===== src/rtl/scoreboarded_register_file.sv =====
// Multi-ported register file with a per-register busy scoreboard for pending writes.
// Define REGFILE_BYPASS_EN to forward same-cycle write data and busy status to the read ports.
module scoreboarded_register_file #(
  parameter int unsigned DataWidth      = 32,
  parameter int unsigned RegisterCount  = 32,
  parameter int unsigned ReadPortCount  = 2,
  parameter int unsigned WritePortCount = 2
) (
  input  logic                             clk_i,
  input  logic                             rst_ni,
  input  logic [$clog2(RegisterCount)-1:0] read_address_i  [ReadPortCount],
  output logic [DataWidth-1:0]             read_data_o     [ReadPortCount],
  output logic                             read_busy_o     [ReadPortCount],
  input  logic                             reserve_valid_i,
  input  logic [$clog2(RegisterCount)-1:0] reserve_address_i,
  output logic                             reserve_ready_o,
  input  logic                             write_enable_i  [WritePortCount],
  input  logic [$clog2(RegisterCount)-1:0] write_address_i [WritePortCount],
  input  logic [DataWidth-1:0]             write_data_i    [WritePortCount],
  output logic [RegisterCount-1:0]         busy_o
);

  logic [DataWidth-1:0]     regs_q [RegisterCount];
  logic [DataWidth-1:0]     regs_d [RegisterCount];
  logic [RegisterCount-1:0] busy_q, busy_d;
  logic                     reserve_fire;

  assign reserve_ready_o = ~busy_q[reserve_address_i] | (reserve_address_i == '0);
  assign reserve_fire    = reserve_valid_i & reserve_ready_o & (reserve_address_i != '0);
  assign busy_o          = busy_q;

  // Ascending port order makes the highest-index write win; the reservation is applied last
  // so it takes precedence over a same-cycle write clearing the busy bit.
  always_comb begin
    regs_d = regs_q;
    busy_d = busy_q;
    for (int w = 0; w < WritePortCount; w++) begin
      if (write_enable_i[w] && (write_address_i[w] != '0)) begin
        regs_d[write_address_i[w]] = write_data_i[w];
        busy_d[write_address_i[w]] = 1'b0;
      end
    end
    if (reserve_fire) begin
      busy_d[reserve_address_i] = 1'b1;
    end
    regs_d[0] = '0;
    busy_d[0] = 1'b0;
  end

  always_ff @(posedge clk_i or negedge rst_ni) begin
    if (!rst_ni) begin
      for (int i = 0; i < RegisterCount; i++) begin
        regs_q[i] <= '0;
      end
      busy_q <= '0;
    end else begin
      regs_q <= regs_d;
      busy_q <= busy_d;
    end
  end

  always_comb begin
    for (int r = 0; r < ReadPortCount; r++) begin
      read_data_o[r] = regs_q[read_address_i[r]];
      read_busy_o[r] = busy_q[read_address_i[r]];
`ifdef REGFILE_BYPASS_EN
      for (int w = 0; w < WritePortCount; w++) begin
        if (write_enable_i[w] && (write_address_i[w] != '0) &&
            (write_address_i[w] == read_address_i[r])) begin
          read_data_o[r] = write_data_i[w];
          read_busy_o[r] = reserve_fire && (reserve_address_i == read_address_i[r]);
        end
      end
`endif
      // Forwarded inputs must not leak out while reset is held.
      if (!rst_ni) begin
        read_data_o[r] = '0;
        read_busy_o[r] = 1'b0;
      end
    end
  end

endmodule

===== config.mk =====
export PLATFORM = asap7
export DESIGN_NAME = scoreboarded_register_file
export DESIGN_NICKNAME = d
export VERILOG_FILES = /design/src/rtl/scoreboarded_register_file.sv
export SDC_FILE = /design/constraint.sdc
export NUM_CORES = 2
export LEC_CHECK = 0
export ABC_AREA = 1
export BUFFER_PORTS_ARGS = -buffer_cell BUFx2_ASAP7_75t_R
export CAP_MARGIN = 20
export CORE_ASPECT_RATIO = 1.25
export CORE_MARGIN = 1.2
export CORE_UTILIZATION = 45
export CORNER = WC
export DETAILED_ROUTE_END_ITERATION = 8
export PLACE_DENSITY_LB_ADDON = 0.05
export RECOVER_POWER = 25
export SLEW_MARGIN = 30
export SYNTH_ARGS = -nofsm -noshare
export SYNTH_HDL_FRONTEND = slang
export SYNTH_SLANG_ARGS = --single-unit

===== constraint.sdc =====
# times in ps, capacitances in fF
create_clock -name clk_i -period 340 [get_ports clk_i]
set_clock_uncertainty 15 [all_clocks]
set_input_delay 17 -clock clk_i [delete_from_list [all_inputs] [get_ports clk_i]]
set_output_delay 17 -clock clk_i [all_outputs]
set_load 2 [all_outputs]

==> out/metrics.cfg <==
[grt]
grt.total_usage_pct = 21.3
gr-total-overflow = 0
grt_pass1_vias = 92191
grt_max_degree = 63
grt_pass1_wl_mm = 70.8

[synth]
synth-async-reset-ratio_pct = 100
yosysWarnings = 1
synth_area_mm2 = 0.00119
yosys-top-cells-area = DFFASRHQNx1 33%, OAI21x1 12%, AOI211x1 9.7%
yosysTopAreaCell = DFFASRHQNx1
ys_seq_area_share_pct = 32.6
ys_types = 41
synth_seq_cells = 1023
syn-instance-count = 8651
synth_top_area_share_pct = 32.6
ys.flop_type = DFFASRHQNx1
syn_area_per_cell_um2 = 0.138

[cts]
clock-root-buffer = BUFx16f
clk_latency_ps = 141
numCtsBuffers = 67
path_clk_slew_ps = 22
cts.sinks = 1023
tritoncts = done
clockBufferDepth = 3
h-tree-depth = 3

[worst_setup_path]
regToRegSetupSlack_ps = -118
required_ps = 308
startpoint_type = flip-flop
cp.arrival_ps = 541
crit_fanout = 3
endpoint_kind = primary output
crit_type = flip-flop to primary output

[finish]
final_cell_mix = 1658 x BUFx2, 1257 x OAI21x1, 1023 x DFFASRHQNx1, 1023 x TIEHIx1, 710 x AOI21x1
final_common_cell = BUFx2
final_layout_size_suffix_gt1_share_pct = 36.0
fillers = 14353
fin_cells = 11888
syn_to_final_growth_pct = 20.7
design_area_mm2 = 0.00144
diodes = 0
layout.nets = 11400

[route]
vias = 110631
viasPerCell = 9.31
wl_m2_mm = 15.4
first_pass_iters = 5
wirelength_mm = 53.2
avgRoutedWirePerCell_um = 4.48
drc_errors = 0
wl_m4_mm = 8.32
drt-initial-drc-count = 2282
postRouteAntennaNets = 0
wl_m3_mm = 26.2

[min_path]
hp-class = input port to flip-flop

[sta]
hold_viol_final = 0
relSlewSlack_pct = -31.5
finalMaxSlewViolations = 47
setup_viol_count_final = 1176
max_slew.worst_pin.slew_ps = 421
setup-tns-final_ps = -47296
fin_crit_ps = 573
rsz0062_at_grt = true
setup_ws_ps = -233
fmax_ghz = 1.75
fin_crit_sh_pct = 168
hold_ws_ps = 20.7

[floorplan]
dieArea_mm2 = 0.00290
fp.dieH_um = 59.9
die_x_um = 48.4
initial_core_util_pct = 45.2
coreArea_mm2 = 0.00263
rows = 212
io_pins = 193

[run_status]
violations = slew limit, setup timing
outcome = finished with violations

[pwr]
power.leakage_nw = 16300
powerDensity_mw_per_mm2 = 8260
vdd_ir_drop_max_mv = 4.60

[flow_run]
drv_cap = 0

[placement]
port_buffers = 191
place_inst = 11442
dpl_cell_area_mm2 = 0.00137
dp_hpwl_mm = 39.3
place_congestion = 0.706

[final timing paths]
check,startpoint,to,cells after the start
max in group asynchronous,rst_ni,regs_q[70],10
min reg2reg,regs_q[278],regs_q[278],1
max reg2reg,busy_o[11],busy_o[1],11
min in group asynchronous,rst_ni,regs_q[393],7
max,busy_o[28],read_busy_o[1],8
min,write_data_i[36],regs_q[68],6
[power breakdown]
part | total [mW] | internal [mW] | switching [mW]
Clock | 3.04 | 1.89 | 1.15
Combinational | 4.30 | 2.14 | 2.15
Sequential | 4.52 | 3.67 | 0.854
Total | 11.9 | 7.70 | 4.15
[state kept, by name (all words and copies together) (netlist names)]
register / count
busy_o: 31
regs_q: 992
[Yosys cell counts, drive strengths merged, types with 4 or more instances]
master     count
AOI211       660
OAI21       1257
OR3          668
NAND2        276
AND2         727
OR2            4
NOR2         322
INV          205
AOI22        174
AO221         36
AND3         351
OAI22         66
BUF          998
AOI21        710
OA21         483
AO21         673
OA22          11
DFFASRHQN   1023
[repair_timing]
item / 4_1_cts / 5_1_grt
gates resized for setup: 194 / 109
hold buffers: 257 / 0
cloned: 2 / 0
setup buffers: 39 / 43
setup endpoints to repair: 129 / 135
endpoints found under the hold margin: 1206 / 0
pin swaps: 303 / 182
[metrics by stage]
stage	power, mW	worst slack (ps)	util (%)
global placement	8.55	-156	52.1
global route	12.1	-246	54.6
detailed placement	8.59	-156	52.1
finish	11.9	-233	54.6
CTS	11.7	-247	54.5
floorplan	6.99	-42.3	-
[per-layer routing]
| layer | GRT usage [%] | vias to the layer above | part of all wire (%) |
|---|---|---|---|
| M1 | - | 35163 | - |
| M6 | 0.343 | 14 | 0.20 |
| M2 | 42.9 | 63608 | 29 |
| M7 | 0.298 | - | 0.17 |
| M5 | 7.62 | 52 | 5.8 |
| M3 | 43.9 | 10526 | 49 |
| M4 | 9.45 | 1268 | 16 |
[cells by family (layout without fill, tap and decap cells)]
logic type | Yosys count | in the layout | share of synthesized area (%)
compound gates | 4073 | 4073 | 41.6
buf+inv | 1203 | 2887 | 8.06
flops | 1023 | 1023 | 32.6
other cells | 2 | 1024 | 0.00735
simple gates | 2350 | 2350 | 17.7
[critical path: stages (launching register included)]
cell         delay (ps)
DFFASRHQNx1         110
BUFx3                44
AO21x1               35
AOI21x1              22
OAI21x1              21
AOI21x1              29
OAI21x1              36
AOI21x1              54
BUFx3                49
[cell type report]
type                    count  area (µm²)  area share [%]
clock inverters            13        1.17          0.0812
flip-flops and latches   1023         388            27.0
well taps                 531        15.5            1.08
repair buffers           2562         233            16.2
clock buffers             107        36.4            2.53
tie cells                1024        44.8            3.12
multi-input cells        6423         706            49.2
inverters                 205        11.6           0.809
Note: power is estimated with default switching activity, not from simulation.
